## src/rtl/spi_mult_ctrl_if.sv

```systemverilog
`default_nettype none
// ============================================================================
// Module   : spi_mult_ctrl_if
// Purpose  : Frame-sequencer bus: conditioned SPI events in, datapath strobes out.
// Revision : 1.0
// ============================================================================
interface spi_mult_ctrl_if;
  logic cs_con;
  logic sclk_pos;
  logic sclk_neg;
  logic mult_done;
  logic a_en;
  logic b_en;
  logic mult_start;
  logic sr_we;
  logic miso_en;
  logic busy;
  logic err;

  // master: conditioners / multiplier side that feeds the sequencer
  modport master (
    output cs_con, sclk_pos, sclk_neg, mult_done,
    input  a_en, b_en, mult_start, sr_we, miso_en, busy, err
  );

  // slave: the sequencer itself
  modport slave (
    input  cs_con, sclk_pos, sclk_neg, mult_done,
    output a_en, b_en, mult_start, sr_we, miso_en, busy, err
  );
endinterface
`default_nettype wire

```

## src/rtl/spi_mult_ctrl.sv

```systemverilog
`default_nettype none
// ============================================================================
// Module   : spi_mult_ctrl
// Purpose  : Frame sequencer for the SPI 4x4 multiplier (operand capture,
//            multiply, product load and shift-out gating).
// Revision : 1.0
// ============================================================================
module spi_mult_ctrl #(
  parameter int FRAME_BITS = 8,
  parameter int TIMEOUT    = 16,
  parameter int TO_W       = 5
) (
  input  logic               clk,
  input  logic               reset_n,
  spi_mult_ctrl_if.slave     bus
);

  localparam int                CNT_W    = (FRAME_BITS > 1) ? $clog2(FRAME_BITS) : 1;
  localparam logic [CNT_W-1:0]  LAST_BIT = CNT_W'(FRAME_BITS - 1);
  localparam logic [TO_W-1:0]   TO_LAST  = TO_W'(TIMEOUT - 1);

  typedef enum logic [2:0] {
    IDLE  = 3'd0,
    GET_A = 3'd1,
    GET_B = 3'd2,
    START = 3'd3,
    WAIT  = 3'd4,
    LOAD  = 3'd5,
    SEND  = 3'd6,
    HOLD  = 3'd7
  } state_t;

  state_t           state;
  logic [CNT_W-1:0] bit_cnt;
  logic [TO_W-1:0]  to_cnt;
  logic             a_en;
  logic             b_en;
  logic             mult_start;
  logic             sr_we;
  logic             miso_en;
  logic             busy;
  logic             err;

  logic             byte_done;
  logic             cs_abort;
  logic [CNT_W-1:0] bit_next;

  assign byte_done = bus.sclk_pos && (bit_cnt == LAST_BIT);
  assign cs_abort  = (state != IDLE) && bus.cs_con;
  assign bit_next  = (bit_cnt == LAST_BIT) ? '0 : bit_cnt + CNT_W'(1);

  always_ff @(posedge clk or negedge reset_n) begin
    if (!reset_n) begin
      state      <= IDLE;
      bit_cnt    <= '0;
      to_cnt     <= '0;
      a_en       <= 1'b0;
      b_en       <= 1'b0;
      mult_start <= 1'b0;
      sr_we      <= 1'b0;
      miso_en    <= 1'b0;
      busy       <= 1'b0;
      err        <= 1'b0;
    end else begin
      a_en       <= 1'b0;
      b_en       <= 1'b0;
      mult_start <= 1'b0;
      sr_we      <= 1'b0;

      if (cs_abort) begin
        // CS released mid-sequence: only a frame parked in HOLD ended cleanly
        state   <= IDLE;
        busy    <= 1'b0;
        miso_en <= 1'b0;
        bit_cnt <= '0;
        to_cnt  <= '0;
        if (state != HOLD) begin
          err <= 1'b1;
        end
      end else begin
        case (state)
          IDLE: begin
            if (!bus.cs_con) begin
              state   <= GET_A;
              busy    <= 1'b1;
              bit_cnt <= '0;
              to_cnt  <= '0;
              err     <= 1'b0;
            end
          end

          GET_A: begin
            if (bus.sclk_pos) begin
              bit_cnt <= bit_next;
            end
            if (byte_done) begin
              a_en  <= 1'b1;
              state <= GET_B;
            end
          end

          GET_B: begin
            if (bus.sclk_pos) begin
              bit_cnt <= bit_next;
            end
            if (byte_done) begin
              b_en  <= 1'b1;
              state <= START;
            end
          end

          // START spans two cycles so operand B is settled a full cycle before mult_start
          START: begin
            if (bus.sclk_pos) begin
              err <= 1'b1;
            end
            if (!b_en) begin
              mult_start <= 1'b1;
              to_cnt     <= '0;
              state      <= WAIT;
            end
          end

          WAIT: begin
            if (bus.sclk_pos) begin
              err <= 1'b1;
            end
            if (bus.mult_done) begin
              sr_we   <= 1'b1;
              bit_cnt <= '0;
              to_cnt  <= '0;
              state   <= LOAD;
            end else if (to_cnt == TO_LAST) begin
              err    <= 1'b1;
              to_cnt <= '0;
              state  <= HOLD;
            end else begin
              to_cnt <= to_cnt + TO_W'(1);
            end
          end

          LOAD: begin
            if (bus.sclk_pos) begin
              err <= 1'b1;
            end
            bit_cnt <= '0;
            miso_en <= 1'b1;
            state   <= SEND;
          end

          SEND: begin
            if (bus.sclk_pos) begin
              bit_cnt <= bit_next;
            end
            if (byte_done) begin
              miso_en <= 1'b0;
              state   <= HOLD;
            end else begin
              miso_en <= miso_en | bus.sclk_neg;
            end
          end

          HOLD: begin
            miso_en <= 1'b0;
          end

          default: begin
            state <= IDLE;
          end
        endcase
      end
    end
  end

  assign bus.a_en       = a_en;
  assign bus.b_en       = b_en;
  assign bus.mult_start = mult_start;
  assign bus.sr_we      = sr_we;
  assign bus.miso_en    = miso_en;
  assign bus.busy       = busy;
  assign bus.err        = err;

endmodule
`default_nettype wire

```

## src/flat_wrapper.sv

```systemverilog
// flat-port wrapper written by rule: the top's interface ports become plain ports
module spi_mult_ctrl_flat 
#(
  parameter int FRAME_BITS = 8,
  parameter int TIMEOUT    = 16,
  parameter int TO_W       = 5
)
  (clk, reset_n, bus_cs_con, bus_sclk_pos, bus_sclk_neg, bus_mult_done, bus_a_en, bus_b_en, bus_mult_start, bus_sr_we, bus_miso_en, bus_busy, bus_err);
  spi_mult_ctrl_if bus_i ();
  input  logic clk;
  input  logic reset_n;
  input wire logic [$bits(bus_i.cs_con)-1:0] bus_cs_con;
  input wire logic [$bits(bus_i.sclk_pos)-1:0] bus_sclk_pos;
  input wire logic [$bits(bus_i.sclk_neg)-1:0] bus_sclk_neg;
  input wire logic [$bits(bus_i.mult_done)-1:0] bus_mult_done;
  output wire logic [$bits(bus_i.a_en)-1:0] bus_a_en;
  output wire logic [$bits(bus_i.b_en)-1:0] bus_b_en;
  output wire logic [$bits(bus_i.mult_start)-1:0] bus_mult_start;
  output wire logic [$bits(bus_i.sr_we)-1:0] bus_sr_we;
  output wire logic [$bits(bus_i.miso_en)-1:0] bus_miso_en;
  output wire logic [$bits(bus_i.busy)-1:0] bus_busy;
  output wire logic [$bits(bus_i.err)-1:0] bus_err;
  assign bus_i.cs_con = bus_cs_con;
  assign bus_i.sclk_pos = bus_sclk_pos;
  assign bus_i.sclk_neg = bus_sclk_neg;
  assign bus_i.mult_done = bus_mult_done;
  assign bus_a_en = bus_i.a_en;
  assign bus_b_en = bus_i.b_en;
  assign bus_mult_start = bus_i.mult_start;
  assign bus_sr_we = bus_i.sr_we;
  assign bus_miso_en = bus_i.miso_en;
  assign bus_busy = bus_i.busy;
  assign bus_err = bus_i.err;
  spi_mult_ctrl #(.FRAME_BITS(FRAME_BITS), .TIMEOUT(TIMEOUT), .TO_W(TO_W)) u_core (.clk(clk), .reset_n(reset_n), .bus(bus_i));
endmodule
```

## config.mk

```make
export PLATFORM = asap7
export DESIGN_NAME = spi_mult_ctrl_flat
export DESIGN_NICKNAME = d
export VERILOG_FILES = /design/src/rtl/spi_mult_ctrl_if.sv /design/src/rtl/spi_mult_ctrl.sv /design/src/flat_wrapper.sv
export SDC_FILE = /design/constraint.sdc
export NUM_CORES = 1
export LEC_CHECK = 0
export BUFFER_PORTS_ARGS = -buffer_cell BUFx4_ASAP7_75t_R
export CORE_MARGIN = 2
export CORE_UTILIZATION = 30
export CORNER = WC
export DETAILED_ROUTE_END_ITERATION = 6
export SETUP_SLACK_MARGIN = 15.0
export SLEW_MARGIN = 20
export SYNTH_ARGS = -nofsm -noshare
export SYNTH_HDL_FRONTEND = slang
export SYNTH_SLANG_ARGS = --single-unit
```

## constraint.sdc

```tcl
# times in ps, capacitances in fF
create_clock -name clk -period 370 [get_ports clk]
set_input_delay 92.5 -clock clk [delete_from_list [all_inputs] [get_ports clk]]
set_output_delay 92.5 -clock clk [all_outputs]
set_load 2 [all_outputs]
```

## asap7_excerpts/config.mk

```make
# Excerpt of asap7/config.mk
# The design's config.mk overrides what is set with ?=.
export DONT_USE_CELLS          = *x1p*_ASAP7* *xp*_ASAP7*
export DONT_USE_CELLS          += SDF* ICG*
export PLACE_DENSITY ?= 0.60
export MIN_ROUTING_LAYER       ?= M2
export MIN_CLK_ROUTING_LAYER   ?= M4
export MAX_ROUTING_LAYER       ?= M7
```

## asap7_excerpts/tech.lef

```lef
# Excerpt of asap7/lef/asap7_tech_1x_201209.lef
LAYER M1
  TYPE ROUTING ;
  DIRECTION VERTICAL ;
  PITCH 0.036 ;
  WIDTH 0.018 ;
END M1
LAYER M2
  TYPE ROUTING ;
  DIRECTION HORIZONTAL ;
  WIDTH 0.018 ;
  PITCH 0.045 0.036 ;
END M2
LAYER M3
  TYPE ROUTING ;
  DIRECTION VERTICAL ;
  PITCH 0.036 ;
  WIDTH 0.018 ;
END M3
LAYER M4
  TYPE ROUTING ;
  DIRECTION HORIZONTAL ;
  PITCH 0.048 ;
  WIDTH 0.024 ;
END M4
LAYER M5
  TYPE ROUTING ;
  DIRECTION VERTICAL ;
  PITCH 0.048 ;
  WIDTH 0.024 ;
END M5
LAYER M6
  TYPE ROUTING ;
  DIRECTION HORIZONTAL ;
  PITCH 0.064 ;
  WIDTH 0.032 ;
END M6
LAYER M7
  TYPE ROUTING ;
  DIRECTION VERTICAL ;
  PITCH 0.064 ;
  WIDTH 0.032 ;
  TYPE ROUTING ;
  DIRECTION VERTICAL ;
END M7
# Excerpt of asap7/lef/asap7sc7p5t_28_R_1x_220121a.lef
SITE asap7sc7p5t
  CLASS CORE ;
  SIZE 0.054 BY 0.270 ;
END asap7sc7p5t
```

## asap7_excerpts/setRC.tcl

```tcl
# Excerpt of asap7/setRC.tcl
# kohm/um and fF/um, for estimates until the routed wires are extracted.
set_layer_rc -layer M2 -resistance 4.62311E-02 -capacitance 1.84542E-01
set_layer_rc -layer M3 -resistance 3.63251E-02 -capacitance 1.53955E-01
set_layer_rc -layer M4 -resistance 2.03083E-02 -capacitance 1.89434E-01
set_layer_rc -layer M5 -resistance 1.93005E-02 -capacitance 1.71593E-01
set_layer_rc -layer M6 -resistance 1.18619E-02 -capacitance 1.76146E-01
set_layer_rc -layer M7 -resistance 1.25311E-02 -capacitance 1.47030E-01
set_wire_rc -signal -resistance 3.23151E-02 -capacitance 1.73323E-01
set_wire_rc -clock -resistance 5.13971E-02 -capacitance 1.44549E-01
```

## asap7_excerpts/cells.lib

```liberty
/* Parts of the Liberty data used for synthesis and timing (excerpt, values as in the source). It
   holds, for a selection of cell families, the type with the most instances after synthesis (run
   1). Some cells of the worst setup path after synthesis (run 1) are included. Some of that path's
   arcs have their delay table, with only the index points near the path's slews and loads. Of an
   arc's conditions, only those that set its delay on the path are kept. Units and nominal
   conditions, the same in each file, are given once. Everything else is left out. */
/* asap7/lib/NLDM/asap7sc7p5t_AO_RVT_SS_nldm_211120.lib.gz */
library (asap7sc7p5t_AO_RVT_SS_nldm_211120) {
  delay_model : table_lookup;
  capacitive_load_unit (1,ff);
  leakage_power_unit : "1pW";
  time_unit : "1ps";
  voltage_unit : "1V";
  nom_temperature : 100;
  nom_voltage : 0.63;
  operating_conditions (PVT_0P63V_100C) {
    process : 1;
    temperature : 100;
    voltage : 0.63;
  }
  lu_table_template (delay_template_7x7_x1) {
    variable_1 : input_net_transition;
    variable_2 : total_output_net_capacitance;
  }
  cell (AO21x1_ASAP7_75t_R) {
    area : 0.08748;
    leakage_power () {
      value : 1595.57;
    }
    pin (Y) {
      direction : output;
      function : "(A1 * A2) + (B)";
    }
    pin (A1) {
      direction : input;
      capacitance : 0.514506;
      rise_capacitance : 0.514506;
      fall_capacitance : 0.50706;
    }
    pin (A2) {
      direction : input;
      capacitance : 0.528252;
      rise_capacitance : 0.528014;
      fall_capacitance : 0.528252;
    }
    pin (B) {
      direction : input;
      capacitance : 0.529141;
      rise_capacitance : 0.525341;
      fall_capacitance : 0.529141;
    }
  }
  cell (AO32x1_ASAP7_75t_R) {
    area : 0.11664;
    pin (Y) {
      direction : output;
      function : "(A1 * A2 * A3) + (B1 * B2)";
      timing () {
        related_pin : "B1";
        timing_sense : positive_unate;
        timing_type : combinational;
        when : "(A1 * A2 * !A3 * B2)";
        cell_rise (delay_template_7x7_x1) {
          index_1 ("10, 20, 40");
          index_2 ("0.72, 1.44, 2.88");
          values ( \
            "34.4663, 40.7022, 51.1411", \
            "37.7144, 43.8297, 54.2877", \
            "44.1145, 50.2219, 60.68" \
          );
        }
      }
    }
    pin (A1) {
      direction : input;
      capacitance : 0.466978;
      rise_capacitance : 0.464106;
      fall_capacitance : 0.466978;
    }
    pin (A2) {
      direction : input;
      capacitance : 0.382854;
      rise_capacitance : 0.382854;
      fall_capacitance : 0.380172;
    }
    pin (A3) {
      direction : input;
      capacitance : 0.431154;
      rise_capacitance : 0.431154;
      fall_capacitance : 0.427334;
    }
    pin (B1) {
      direction : input;
      capacitance : 0.415392;
      rise_capacitance : 0.415392;
      fall_capacitance : 0.415157;
    }
    pin (B2) {
      direction : input;
      capacitance : 0.373094;
      rise_capacitance : 0.373094;
      fall_capacitance : 0.368904;
    }
  }
}
/* asap7/lib/NLDM/asap7sc7p5t_INVBUF_RVT_SS_nldm_220122.lib.gz */
library (asap7sc7p5t_INVBUF_RVT_SS_nldm_211120) {
  lu_table_template (delay_template_7x7_x1) {
    variable_1 : input_net_transition;
    variable_2 : total_output_net_capacitance;
  }
  cell (BUFx12f_ASAP7_75t_R) {
    area : 0.26244;
    pin (Y) {
      direction : output;
      function : "A";
      timing () {
        related_pin : "A";
        timing_sense : positive_unate;
        timing_type : combinational;
        cell_fall (delay_template_7x7_x1) {
          index_1 ("20, 40, 80");
          index_2 ("5.76, 11.52");
          values ( \
            "29.0593, 32.5401", \
            "35.9052, 39.4659", \
            "45.8674, 49.6192" \
          );
        }
      }
    }
    pin (A) {
      direction : input;
      capacitance : 2.17579;
      rise_capacitance : 2.17579;
      fall_capacitance : 2.17482;
    }
  }
  cell (INVx1_ASAP7_75t_R) {
    area : 0.04374;
    leakage_power () {
      value : 707.158;
    }
    pin (Y) {
      direction : output;
      function : "!A";
    }
    pin (A) {
      direction : input;
      capacitance : 0.578766;
      rise_capacitance : 0.578766;
      fall_capacitance : 0.578112;
    }
  }
}
/* asap7/lib/NLDM/asap7sc7p5t_OA_RVT_SS_nldm_211120.lib.gz */
library (asap7sc7p5t_OA_RVT_SS_nldm_211120) {
  lu_table_template (delay_template_7x7_x1) {
    variable_1 : input_net_transition;
    variable_2 : total_output_net_capacitance;
  }
  cell (OA21x2_ASAP7_75t_R) {
    area : 0.10206;
    leakage_power () {
      value : 2495.68;
    }
    pin (Y) {
      direction : output;
      function : "(A1 * B) + (A2 * B)";
    }
    pin (A1) {
      direction : input;
      capacitance : 0.513005;
      rise_capacitance : 0.508331;
      fall_capacitance : 0.513005;
    }
    pin (A2) {
      direction : input;
      capacitance : 0.542924;
      rise_capacitance : 0.542924;
      fall_capacitance : 0.542145;
    }
    pin (B) {
      direction : input;
      capacitance : 0.531608;
      rise_capacitance : 0.531608;
      fall_capacitance : 0.525547;
    }
  }
  cell (OA31x2_ASAP7_75t_R) {
    area : 0.2187;
    pin (Y) {
      direction : output;
      function : "(A1 * B1) + (A2 * B1) + (A3 * B1)";
      timing () {
        related_pin : "B1";
        timing_sense : positive_unate;
        timing_type : combinational;
        when : "(A1 * !A2 * !A3)";
        cell_fall (delay_template_7x7_x1) {
          index_1 ("10, 20");
          index_2 ("1.44, 2.88, 5.76");
          values ( \
            "42.1689, 48.3477, 58.014", \
            "45.6866, 51.8657, 61.5282" \
          );
        }
      }
    }
    pin (A1) {
      direction : input;
      capacitance : 0.82115;
      rise_capacitance : 0.811199;
      fall_capacitance : 0.82115;
    }
    pin (A2) {
      direction : input;
      capacitance : 0.825409;
      rise_capacitance : 0.817764;
      fall_capacitance : 0.825409;
    }
    pin (A3) {
      direction : input;
      capacitance : 1.00409;
      rise_capacitance : 1.00409;
      fall_capacitance : 1.00095;
    }
    pin (B1) {
      direction : input;
      capacitance : 0.466158;
      rise_capacitance : 0.466158;
      fall_capacitance : 0.460457;
    }
  }
}
/* asap7/lib/NLDM/asap7sc7p5t_SEQ_RVT_SS_nldm_220123.lib */
library (asap7sc7p5t_SEQ_RVT_SS_nldm_220123) {
  lu_table_template (delay_template_7x7) {
    variable_1 : input_net_transition;
    variable_2 : total_output_net_capacitance;
  }
  cell (DFFASRHQNx1_ASAP7_75t_R) {
    area : 0.37908;
    leakage_power () {
      value : 4004.39;
    }
    pin (QN) {
      direction : output;
      function : "IQN";
      timing () {
        related_pin : "CLK";
        timing_sense : non_unate;
        timing_type : rising_edge;
        cell_fall (delay_template_7x7) {
          index_1 ("5, 10, 20");
          index_2 ("1.44, 2.88, 5.76");
          values ( \
            "89.6984, 103.894, 124.444", \
            "91.5516, 105.75, 126.286", \
            "95.2297, 109.433, 129.978" \
          );
        }
      }
    }
    pin (CLK) {
      direction : input;
      capacitance : 0.433982;
      rise_capacitance : 0.433982;
      fall_capacitance : 0.433396;
    }
    pin (D) {
      direction : input;
      capacitance : 0.527811;
      rise_capacitance : 0.527811;
      fall_capacitance : 0.521693;
    }
    pin (RESETN) {
      direction : input;
      capacitance : 0.704025;
      rise_capacitance : 0.704025;
      fall_capacitance : 0.701066;
    }
    pin (SETN) {
      direction : input;
      capacitance : 1.02641;
      rise_capacitance : 1.02641;
      fall_capacitance : 1.0259;
    }
    ff (IQN,IQNN) {
      clear : "!SETN";
      clocked_on : "CLK";
      next_state : "!D";
      preset : "!RESETN";
    }
  }
}
```

# Use of the excerpt's cells after synthesis (run 1)
# synth_cell_usage
cell_type	n	area_um2
DFFASRHQNx1	18	6.823
INVx1	18	0.787
AO21x1	12	1.050
OA21x2	9	0.919
AO32x1	3	0.350
BUFx12f	2	0.525
OA31x2	1	0.219
other types (24)	64	6.532
total	127	17.204

# Cell delays on the worst setup path before layout (run 1)
# OpenSTA, ideal clock, no wires.
# synth_path_start
path_type	reg-to-reg
launch_clk_at_ps	0.0
# synth_path_arcs
cell_type	pins	edge_in_out	input_slew_ps	fanout	load_fF	arc_delay_ps
DFFASRHQNx1	CLK -> QN	rise -> fall	0.0	3	4.17	111.3
BUFx12f	A -> Y	fall -> fall	72.2	10	7.33	44.9
AO21x1	A1 -> Y	fall -> fall	16.8	1	0.46	31.4
OA31x2	B1 -> Y	fall -> fall	13.9	2	1.41	43.4
OAI21x1	A2 -> Y	fall -> rise	20.4	3	1.54	24.3
AO21x1	B -> Y	rise -> rise	34.5	1	0.42	27.0
AO32x1	B1 -> Y	rise -> rise	14.6	1	0.59	34.8
BUFx3	A -> Y	rise -> rise	19.8	1	0.53	24.7
# synth_capture
t_arrival_ps	341.9
t_required_ps	337.0
slack_ps	-4.8

==> Flow_metrics.wiki, run 1 <==
{| class="wikitable"
! Metric !! Value
|-
| Clock transition at the registers of the reported paths || 50 ps
|-
| Violation count after the first detailed-routing iteration || 4
|-
| Clock Tree Buf Depth || 2
|-
| Synth Register Bits || 18
|-
| Inserted Clock Buffers || 3
|-
| Combined area of all synthesized cells || 17.20 µm²
|-
| Leading cell types by total area after synthesis || DFFASRHQNx1 (40%), AO21x1 (6.1%), OA21x2 (5.3%)
|-
| Utilization of the core after routing || 40.55%
|-
| Overall routing resource usage || 3.186%
|-
| Mapped Cells || 127
|-
| Dominant register cell in the synthesized netlist || DFFASRHQNx1
|-
| Most frequent cells after synthesis || DFFASRHQNx1 (18), INVx1 (18), AO21x1 (12)
|-
| Part of the Yosys area used for sequential elements || 39.66%
|-
| Clock root buffer || BUFx2
|-
| Aggregate negative setup slack || 0 ps
|-
| Type of the worst min-delay path || primary input to asynchronous set/reset pin
|-
| Share of the synthesized area in the top cell type || 39.66%
|-
| Max Freq || 2.800 GHz
|-
| Number of different library cells in the post-synthesis netlist || 31
|-
| Nature of the critical path endpoint || flop
|-
| FILL cells || 283
|-
| Final critical-path required period || 357.1 ps
|-
| Largest net degree at the start of global routing || 19
|-
| Max Fanout on Critical Path || 4
|-
| Total of buffers placed on input and output ports || 12
|-
| Synth Warn # || 1
|-
| Minimum hold slack || 25.73 ps
|-
| Via count of the first global-routing pass || 1,266
|-
| Post-Place Cell Area || 21.01 µm²
|-
| Relative slew margins || 74.46%
|-
| Routed via count || 1,281
|-
| Average size of a mapped cell || 0.1355 µm²
|-
| Initial core utilization || 31.44%
|-
| Worst endpoint data arrival time || 405 ps
|-
| Residual overflow from global routing || 0
|-
| Number of pins with negative max-slew slack in the final report || 0
|-
| Startpoint kind of the worst setup timing path || flop
|-
| Critical path's largest stage delay || 127 ps
|-
| Clock tree from TritonCTS || done
|-
| Ratio of cells with drive above 1 in the final layout || 38.76%
|-
| First-pass GRT wire length || 563 µm
|-
| Ant diodes || 0
|-
| Worst Max-Slew Pin Slew || 81.71 ps
|-
| Clock latency of the later-clocked register in the worst-skew pair || 68 ps
|-
| DRC errors left || 0
|-
| Clock skew after layout || 6.162 ps
|-
| Kind of critical path || flop to flop
|-
| Overall routed net length || 332 µm
|-
| Async set-or-reset flop fraction in the synthesized netlist || 100.0%
|-
| PnR Total Power || 241.8 µW
|-
| Core region area || 54.72 µm²
|-
| Result of the run || completed
|-
| Antenna-violating nets left || 0
|-
| Req. time, crit path || 418 ps
|-
| Wire per inst || 1.431 µm
|-
| Die extent in y || 11.57 µm
|-
| Syn-to-layout area delta || 28.99%
|-
| Via-to-Cell Ratio || 5.522
|-
| Half-perimeter wire length after placement || 266.8 µm
|-
| Slowest CP cell || DFFASRHQNx1
|-
| Maximum Capacitance Violations || 0
|-
| Net count reported at finish || 185
|-
| Final cycle utilization of the critical path || 96.52%
|-
| # rows || 27
|-
| Number of levels the H-tree was split into || 1
|-
| Hold violation total from the final report || 0
|-
| Library cell occupying the most area in the post-synthesis netlist || DFFASRHQNx1
|-
| Routability-driven placement congestion ratio || 0.5271
|-
| RSZ-0062 raised after global routing || true
|-
| Leakage power of the design || 232.9 nW
|-
| Critical Path, Cell by Cell || INVx1 > OA31x2 > OA21x2 > AND2x2 > AO22x2
|-
| Chip width || 11.57 µm
|-
| 1st-pass router iterations || 2
|-
| Worst Reg-to-Reg Cells || 5
|-
| Number of sinks handled by clock tree synthesis || 18
|-
| Final setup violation count || 0
|-
| Finished layout cell area || 22.19 µm²
|-
| Floorplan die area || 133.9 µm²
|-
| Maximum ir drop on the vdd rail || 2.086 mV
|-
| Number of primary I/O pins || 13
|-
| Pwr/cell area || 10,900 mW/mm²
|}
cell usage in the layout (no fill, tap or decap):
cell type | Yosys | final
AND2x4 | 1 | 1
TIEHIx1 | 1 | 18
AO22x1 | 1 | 1
DFFASRHQNx1 | 18 | 18
OA21x2 | 9 | 9
AOI22x1 | 2 | 2
AO21x2 | 0 | 1
INVx1 | 18 | 18
BUFx8 | 0 | 1
OR2x2 | 2 | 2
NAND2x1 | 6 | 6
OAI21x1 | 6 | 6
AO22x2 | 1 | 1
OR4x1 | 4 | 4
BUFx3 | 1 | 3
MAJx2 | 1 | 1
OA31x2 | 1 | 1
AO21x1 | 12 | 11
INVx2 | 2 | 2
OA211x2 | 1 | 1
AND2x2 | 7 | 7
INVx4 | 1 | 1
AO32x1 | 3 | 3
BUFx4 | 0 | 12
BUFx2 | 0 | 20
OA22x2 | 1 | 1
NOR2x1 | 8 | 8
BUFx6f | 3 | 4
AND3x1 | 4 | 4
OR3x1 | 3 | 3
AOI21x1 | 3 | 3
AND4x1 | 3 | 3
OAI22x1 | 1 | 1
OR2x4 | 1 | 1
state kept, by name, summed over array words and instances, names as in the netlist:
| register | count |
|---|---|
| u_core.to_cnt | 5 |
| u_core.bit_cnt | 3 |
| u_core.state | 3 |
| u_core.bus.a_en | 1 |
| u_core.bus.b_en | 1 |
| u_core.bus.busy | 1 |
| u_core.bus.err | 1 |
| u_core.bus.miso_en | 1 |
| u_core.bus.mult_start | 1 |
| u_core.bus.sr_we | 1 |
kinds of logic after synthesis:
family / Yosys count / share of synthesized area (%)
compound gates: 41 / 26.53
simple gates: 39 / 20.93
other cells: 1 / 0.2542
fa+ha+maj: 1 / 0.7627
flops: 18 / 39.66
buf+inv: 27 / 11.86
power by group:
group | leakage [nW] | switching [mW] | total, mW | internal, mW
Clock | 6.13 | 0.0141 | 0.0277 | 0.0136
Combinational | 191 | 0.0737 | 0.156 | 0.0824
Sequential | 35.9 | 0.00790 | 0.0578 | 0.0498
metal layers:
metal | track usage [%] | routed length, µm | vias to the layer above | part of all wire, %
M1 | - | - | 513 | -
M2 | 6.877 | 131 | 701 | 39
M3 | 6.580 | 166 | 58 | 50
M4 | 1.004 | 26 | 9 | 7.8
M5 | 0.9400 | 8 | 0 | 2.4
M6 | 0 | 0 | 0 | 0
M7 | 0 | 0 | - | 0
worst max-delay path: cells and delay by family, from the launching register on:
kind,cells,cell delay (ps)
AOI/OAI and AO/OA,3,124
buffers and inverters,1,53
DFF,1,127
and+or+nand+nor,1,32
final timing paths:
| path | end | from | slack, ps |
|---|---|---|---|
| setup reg to reg | u_core.bit_cnt[2] | u_core.state[2] | 13 |
| min in group clk | u_core.bus.sr_we | bus_mult_done | 56 |
| hold reg to reg | u_core.to_cnt[4] | u_core.to_cnt[4] | 94 |
| setup / recovery | u_core.bit_cnt[2] | u_core.state[2] | 13 |
| max in group asynchronous | u_core.bus.miso_en | reset_n | 319 |
| hold / removal | u_core.state[2] | reset_n | 26 |
area by class of cell:
type,count,area (µm²),share of cell area [%]
clock buffers,4,0.3937,1.774
tie cells,18,0.7873,3.548
repair buffers,36,3.310,14.91
well taps,54,1.575,7.096
flip-flops and latches,18,6.823,30.75
multi-input cells,81,8.311,37.45
inverters,21,0.9914,4.468
what timing repair did:
action,in CTS,in global routing
setup buffers,9,0
resized for setup,1,1
cloned,0,0
endpoints found under the setup margin,6,9
pin swaps,1,4
hold buffers,0,0
hold endpoints to repair,0,0
per-stage QoR:
stage	setup slack (ps)	cells
finish	12.87	232
floorplan	-4.702	144
global route	5.742	232
detailed placement	-6.486	219
CTS	15.13	232
global placement	-2.215	219
No activity file was read; power rests on OpenSTA's default activity.
==> run 2, diff against run 1 <==
- CTS_BUF_LIST: unset -> BUFx8_ASAP7_75t_R
==> Flow_metrics.wiki, run 2 (synthesized netlist as in run 1, its figures left out) <==
{| class="wikitable"
! Metric !! Value
|-
| Largest regs || u_core.to_cnt (5), u_core.bit_cnt (3), u_core.state (3) (unchanged)
|-
| Critical Path, Cell by Cell || INVx1 > OA31x2 > OA21x2 > AND2x2 > AO22x2 (unchanged)
|-
| Routability-driven placement congestion ratio || 0.5271 (unchanged)
|-
| PnR Total Power || 259.6 µW (was 241.8 µW)
|-
| Worst endpoint data arrival time || 391 ps (was 405 ps)
|-
| Terminus of the critical flop-to-flop path || u_core.bit_cnt[2] (unchanged)
|-
| Number of sinks handled by clock tree synthesis || 18 (unchanged)
|-
| Leakage power of the design || 240.5 nW (was 232.9 nW)
|-
| Via-to-Cell Ratio || 5.562 (was 5.522)
|-
| Die extent in y || 11.57 µm (unchanged)
|-
| Commonest non-fill, non-tap cell in the layout || BUFx2 (unchanged)
|-
| Clock transition at the registers of the reported paths || 21 ps (was 50 ps)
|-
| Chip width || 11.57 µm (unchanged)
|-
| Ant diodes || 0 (unchanged)
|-
| Kind of critical path || flop to flop (unchanged)
|-
| Half-perimeter wire length after placement || 266.8 µm (unchanged)
|-
| Type of the worst min-delay path || primary input to asynchronous set/reset pin (unchanged)
|-
| Relative slew margins || 74.26% (was 74.46%)
|-
| Req. time, crit path || 406 ps (was 418 ps)
|-
| Clock skew after layout || 2.023 ps (was 6.162 ps)
|-
| Final cycle utilization of the critical path || 96.09% (was 96.52%)
|-
| Result of the run || completed (unchanged)
|-
| 1st-pass router iterations || 2 (unchanged)
|-
| Number of levels the H-tree was split into || 1 (unchanged)
|-
| Final critical-path required period || 355.5 ps (was 357.1 ps)
|-
| Initial core utilization || 31.44% (unchanged)
|-
| Largest net degree at the start of global routing || 19 (unchanged)
|-
| FF-to-FF setup slack || 14 ps (was 13 ps)
|-
| Floorplan die area || 133.9 µm² (unchanged)
|-
| Pwr/cell area || 11,510 mW/mm² (was 10,900 mW/mm²)
|-
| Combined area of the multi-input logic cells || 8.311 µm² (unchanged)
|-
| Startpoint kind of the worst setup timing path || flop (unchanged)
|-
| Nature of the critical path endpoint || flop (unchanged)
|-
| Clock latency of the later-clocked register in the worst-skew pair || 62 ps (was 68 ps)
|-
| Clock tree from TritonCTS || done (unchanged)
|-
| Register with the highest flop count || u_core.to_cnt (unchanged)
|-
| First-pass GRT wire length || 562 µm (was 563 µm)
|-
| Worst Max-Slew Pin Slew || 82.37 ps (was 81.71 ps)
|-
| Hold violation total from the final report || 0 (unchanged)
|-
| DRC errors left || 0 (unchanged)
|-
| Wire per inst || 1.459 µm (was 1.431 µm)
|-
| Aggregate negative setup slack || 0 ps (unchanged)
|-
| Overall routing resource usage || 3.160% (was 3.186%)
|-
| Ratio of cells with drive above 1 in the final layout || 39.11% (was 38.76%)
|-
| Final setup violation count || 0 (unchanged)
|-
| Final non-filler cell total || 233 (was 232)
|-
| Number of flip-flops in the largest register || 5 (unchanged)
|-
| Cell Count Post-Placement || 219 (unchanged)
|-
| Clock root buffer || BUFx8 (was BUFx2)
|-
| Via count of the first global-routing pass || 1,234 (was 1,266)
|-
| Max Freq || 2.813 GHz (was 2.800 GHz)
|-
| Most frequent cells in the layout || BUFx2 (19), INVx1 (18), DFFASRHQNx1 (18), TIEHIx1 (18), BUFx4 (12) (was BUFx2 (20), INVx1 (18), DFFASRHQNx1 (18), TIEHIx1 (18), BUFx4 (12))
|-
| Syn-to-layout area delta || 31.10% (was 28.99%)
|-
| FILL cells || 284 (was 283)
|-
| Crit. Startpoint || u_core.state[2] (unchanged)
|-
| Maximum ir drop on the vdd rail || 2.323 mV (was 2.086 mV)
|-
| # rows || 27 (unchanged)
|-
| Max Fanout on Critical Path || 4 (unchanged)
|-
| Routed via count || 1,296 (was 1,281)
|-
| Slowest CP cell || DFFASRHQNx1 (unchanged)
|-
| Critical path's largest stage delay || 119 ps (was 127 ps)
|-
| RSZ-0062 raised after global routing || true (unchanged)
|-
| Total area of sequential cells || 6.823 µm² (unchanged)
|-
| Clock Tree Buf Depth || 2 (unchanged)
|-
| Reg2reg start || u_core.state[2] (unchanged)
|-
| Total of buffers placed on input and output ports || 12 (unchanged)
|-
| Overall routed net length || 340 µm (was 332 µm)
|-
| Inserted Clock Buffers || 3 (unchanged)
|-
| Core region area || 54.72 µm² (unchanged)
|-
| Net count reported at finish || 186 (was 185)
|-
| CP Capture Point || u_core.bit_cnt[2] (unchanged)
|-
| Violation count after the first detailed-routing iteration || 12 (was 4)
|-
| Residual overflow from global routing || 0 (unchanged)
|-
| Antenna-violating nets left || 0 (unchanged)
|-
| Worst Reg-to-Reg Cells || 5 (unchanged)
|-
| Maximum Capacitance Violations || 0 (unchanged)
|-
| Number of primary I/O pins || 13 (unchanged)
|-
| Number of pins with negative max-slew slack in the final report || 0 (unchanged)
|}
-- run 2: per-layer routing --
metal  part of all wire (%)  global-route usage [%]  routed length [µm]  up-vias
M7                        0                       0                   0        -
M1                        -                       -                   -      515
M3                       51                   6.444                 173       57
M4                      7.6                   1.092                  26        7
M6                        0                       0                   0        0
M5                      1.5                  0.8490                   5        0
M2                       39                   6.903                 134      717
-- run 2: cell type report --
type                       count  share of cell area (%)
multi-input combinational     81                   36.85
sequential                    18                   30.25
timing repair buffer          37                   14.93
tap                           54                   6.981
inverter                      21                   4.396
tie                           18                   3.491
clock buffer                   4                   3.103
-- run 2: how the worst min path moves through the flow --
stage | end | startpoint | cells past startpoint
2_1_floorplan | u_core.bit_cnt[0] | reset_n | 0
3_3_place_gp | u_core.to_cnt[4] | u_core.to_cnt[4] | 1
3_5_place_dp | u_core.to_cnt[4] | u_core.to_cnt[4] | 1
4_1_cts | u_core.to_cnt[0] | reset_n | 1
5_1_grt | u_core.state[2] | reset_n | 1
6_report | u_core.to_cnt[1] | reset_n | 1
-- run 2: per-stage QoR --
stage	setup slack (ps)	hold WS, ps	util, %	cell area, µm²
after floorplan	-4.702	64.25	-	17.95
after CTS	15.65	38.76	40.37	22.09
after global routing	8.313	39.09	41.22	22.56
after global placement	-2.215	93.95	38.40	21.01
final	14.47	38.87	41.22	22.56
after detailed placement	-6.486	94.82	38.40	21.01
-- run 2: critical path, delay by kind of cell (launching register included) --
kind | cells | cell delay, ps
buffers and inverters | 1 | 53
flip-flops | 1 | 119
AO/OA/AOI/OAI | 3 | 124
AND/OR/NAND/NOR | 1 | 32
-- run 2: where the power goes --
group | internal (mW) | switching (mW) | total [mW]
combinational | 0.0833 | 0.0743 | 0.158
clock | 0.0286 | 0.0146 | 0.0432
sequential | 0.0502 | 0.00831 | 0.0586
total | 0.162 | 0.0972 | 0.260
-- run 2: repair_timing --
| item | in CTS | in global routing |
|---|---|---|
| cloned | 0 | 1 |
| hold endpoints to repair | 0 | 0 |
| pin swaps | 1 | 5 |
| gates resized for setup | 0 | 2 |
| setup endpoints to repair | 3 | 9 |
| hold buffers | 0 | 0 |
| setup buffers | 4 | 5 |
==> run 3, diff against run 2 <==
- CORE_MARGIN: 2 -> unset
==> Flow_metrics.wiki, run 3 (synthesized netlist as in run 1, its figures left out) <==
{| class="wikitable"
! Metric !! Value
|-
| Clock root buffer || BUFx8 (unchanged)
|-
| Number of levels the H-tree was split into || 1 (unchanged)
|-
| Relative slew margins || 71.76% (was 74.26%)
|-
| Final cycle utilization of the critical path || 97.82% (was 96.09%)
|-
| CP Buf/Inv Count || 1 (unchanged)
|-
| Reg2reg start || u_core.state[2] (unchanged)
|-
| Commonest non-fill, non-tap cell in the layout || BUFx2 (unchanged)
|-
| Pwr/cell area || 11,480 mW/mm² (was 11,510 mW/mm²)
|-
| Max Freq || 2.763 GHz (was 2.813 GHz)
|-
| Number of pins with negative max-slew slack in the final report || 0 (unchanged)
|-
| Terminus of the critical flop-to-flop path || u_core.state[0] (was u_core.bit_cnt[2])
|-
| RSZ-0062 raised after global routing || true (unchanged)
|-
| Post-placement setup slack || -7.262 ps (was -6.486 ps)
|-
| Clock tree from TritonCTS || done (unchanged)
|-
| Utilization of the core after routing || 41.38% (was 41.22%)
|-
| First-pass GRT wire length || 534 µm (was 562 µm)
|-
| Largest net degree at the start of global routing || 19 (unchanged)
|-
| Residual overflow from global routing || 0 (unchanged)
|-
| Clock Tree Buf Depth || 2 (unchanged)
|-
| Post-Place Cell Area || 20.94 µm² (was 21.01 µm²)
|-
| Setup WS post-layout || 8.065 ps (was 14.47 ps)
|-
| Overall routed net length || 326 µm (was 340 µm)
|-
| Worst Reg-to-Reg Cells || 5 (unchanged)
|-
| Inserted Clock Buffers || 3 (unchanged)
|-
| Violation count after the first detailed-routing iteration || 18 (was 12)
|-
| Maximum ir drop on the vdd rail || 2.906 mV (was 2.323 mV)
|-
| Ant diodes || 0 (unchanged)
|-
| Floorplan die area || 91.62 µm² (was 133.9 µm²)
|-
| Req. time, crit path || 402 ps (was 406 ps)
|-
| Syn-to-layout area delta || 31.61% (was 31.10%)
|-
| Number of flip-flops in the largest register || 5 (unchanged)
|-
| Clock transition at the registers of the reported paths || 22 ps (was 21 ps)
|-
| Slowest CP cell || DFFASRHQNx1 (unchanged)
|-
| Final critical-path required period || 361.9 ps (was 355.5 ps)
|-
| Max Fanout on Critical Path || 6 (was 4)
|-
| Chip width || 9.572 µm (was 11.57 µm)
|-
| Result of the run || completed (unchanged)
|-
| 1st-pass router iterations || 2 (unchanged)
|-
| Number of primary I/O pins || 13 (unchanged)
|-
| Hold violation total from the final report || 0 (unchanged)
|-
| DRC errors left || 0 (unchanged)
|-
| Routed via count || 1,303 (was 1,296)
|-
| Total of buffers placed on input and output ports || 12 (unchanged)
|-
| FF-to-FF setup slack || 8 ps (was 14 ps)
|-
| Via count of the first global-routing pass || 1,235 (was 1,234)
|-
| Via-to-Cell Ratio || 5.568 (was 5.562)
|-
| Ratio of cells with drive above 1 in the final layout || 40.00% (was 39.11%)
|-
| Critical Path, Cell by Cell || BUFx3 > NAND2x2 > AO32x1 > OR4x1 > AOI22x1 (was INVx1 > OA31x2 > OA21x2 > AND2x2 > AO22x2)
|-
| Half-perimeter wire length after placement || 245.3 µm (was 266.8 µm)
|-
| # rows || 27 (unchanged)
|-
| Final setup violation count || 0 (unchanged)
|-
| Antenna-violating nets left || 0 (unchanged)
|-
| Die extent in y || 9.572 µm (was 11.57 µm)
|-
| Nature of the critical path endpoint || flop (unchanged)
|-
| Largest regs || u_core.to_cnt (5), u_core.bit_cnt (3), u_core.state (3) (unchanged)
|-
| Critical path's largest stage delay || 117 ps (was 119 ps)
|-
| Wire per inst || 1.393 µm (was 1.459 µm)
|-
| Clock skew after layout || 2.010 ps (was 2.023 ps)
|-
| Finished layout cell area || 22.64 µm² (was 22.56 µm²)
|-
| Worst endpoint data arrival time || 394 ps (was 391 ps)
|-
| Leakage power of the design || 243.4 nW (was 240.5 nW)
|-
| Initial core utilization || 31.44% (unchanged)
|-
| Worst Max-Slew Pin Slew || 90.37 ps (was 82.37 ps)
|-
| Startpoint kind of the worst setup timing path || flop (unchanged)
|-
| Type of the worst min-delay path || primary input to asynchronous set/reset pin (unchanged)
|-
| Maximum Capacitance Violations || 0 (unchanged)
|-
| Clock latency of the later-clocked register in the worst-skew pair || 63 ps (was 62 ps)
|-
| Kind of critical path || flop to flop (unchanged)
|-
| Overall routing resource usage || 4.543% (was 3.160%)
|-
| Core region area || 54.72 µm² (unchanged)
|-
| Most frequent cells in the layout || BUFx2 (19), INVx1 (18), DFFASRHQNx1 (18), TIEHIx1 (18), BUFx4 (12) (unchanged)
|-
| Kind of cell adding the most delay to the critical path || flip-flops (was compound AO/OA/AOI/OAI gates)
|-
| Net count reported at finish || 187 (was 186)
|-
| Number of sinks handled by clock tree synthesis || 18 (unchanged)
|-
| Register with the highest flop count || u_core.to_cnt (unchanged)
|-
| Routability-driven placement congestion ratio || 0.5127 (was 0.5271)
|}
run 3: changes by cell type in the layout (fill, tap and decap cells not counted), sizes merged:
| cell | previous run | this run |
|---|---|---|
| BUF | 41 | 42 |
run 3: area by class of cell:
| type | count | area [µm²] |
|---|---|---|
| multi-input cells | 81 | 8.369 |
| inverters | 21 | 0.9914 |
| fillers | 274 | 32.08 |
| tie cells | 18 | 0.7873 |
| flip-flops and latches | 18 | 6.823 |
| repair buffers | 38 | 3.397 |
| clock buffers | 4 | 0.6998 |
| well taps | 54 | 1.575 |
run 3: worst reg2reg max path: cells and delay by family (launching register included):
family / cells / stage delay [ps]
buffers and inverters: 1 / 52
AND/OR/NAND/NOR: 2 / 80
AO/OA/AOI/OAI: 2 / 82
flip-flops: 1 / 117
run 3: repair_timing:
action,in CTS,in global routing
hold buffers,0,0
setup endpoints to repair,8,9
pin swaps,7,7
setup buffers,3,7
gates cloned,0,1
gates resized for setup,3,2
run 3: through the flow:
stage / total power [mW] / setup TNS [ps] / cells / hold WS (ps)
2_1_floorplan: 0.1844 / -5.478 / 144 / 64.25
3_3_place_gp: 0.1989 / -9.513 / 219 / 93.95
3_5_place_dp: 0.2014 / -17.31 / 219 / 95.20
4_1_cts: 0.2485 / 0 / 226 / 38.43
5_1_grt: 0.2700 / -6.109 / 234 / 38.56
6_report: 0.2598 / 0 / 234 / 39.07
run 3: how the worst max path moves through the flow:
| stage | depth (start not counted) | startpoint | to | slack [ps] |
|---|---|---|---|---|
| after global placement | 6 | bus_sclk_pos | u_core.state[1] | -4 |
| after global routing | 5 | u_core.state[2] | u_core.bit_cnt[2] | -3 |
| after floorplan | 7 | u_core.state[0] | u_core.bit_cnt[1] | -5 |
| after detailed placement | 6 | bus_sclk_pos | u_core.state[0] | -7 |
| final | 5 | u_core.state[2] | u_core.state[0] | 8 |
| after CTS | 5 | u_core.state[2] | u_core.state[0] | 8 |
run 3: report_power, final:
group / total [mW] / switching [mW] / internal, mW
Combinational: 0.158 / 0.0745 / 0.0832
Sequential: 0.0584 / 0.00811 / 0.0502
Clock: 0.0435 / 0.0149 / 0.0286
run 3: layer usage:
| metal | global-route usage, % | routed length, µm |
|---|---|---|
| M2 | 9.166 | 116 |
| M3 | 10.07 | 176 |
| M4 | 1.240 | 23 |
| M5 | 1.392 | 10 |
| M6 | 0 | 0 |
| M7 | 0 | 0 |
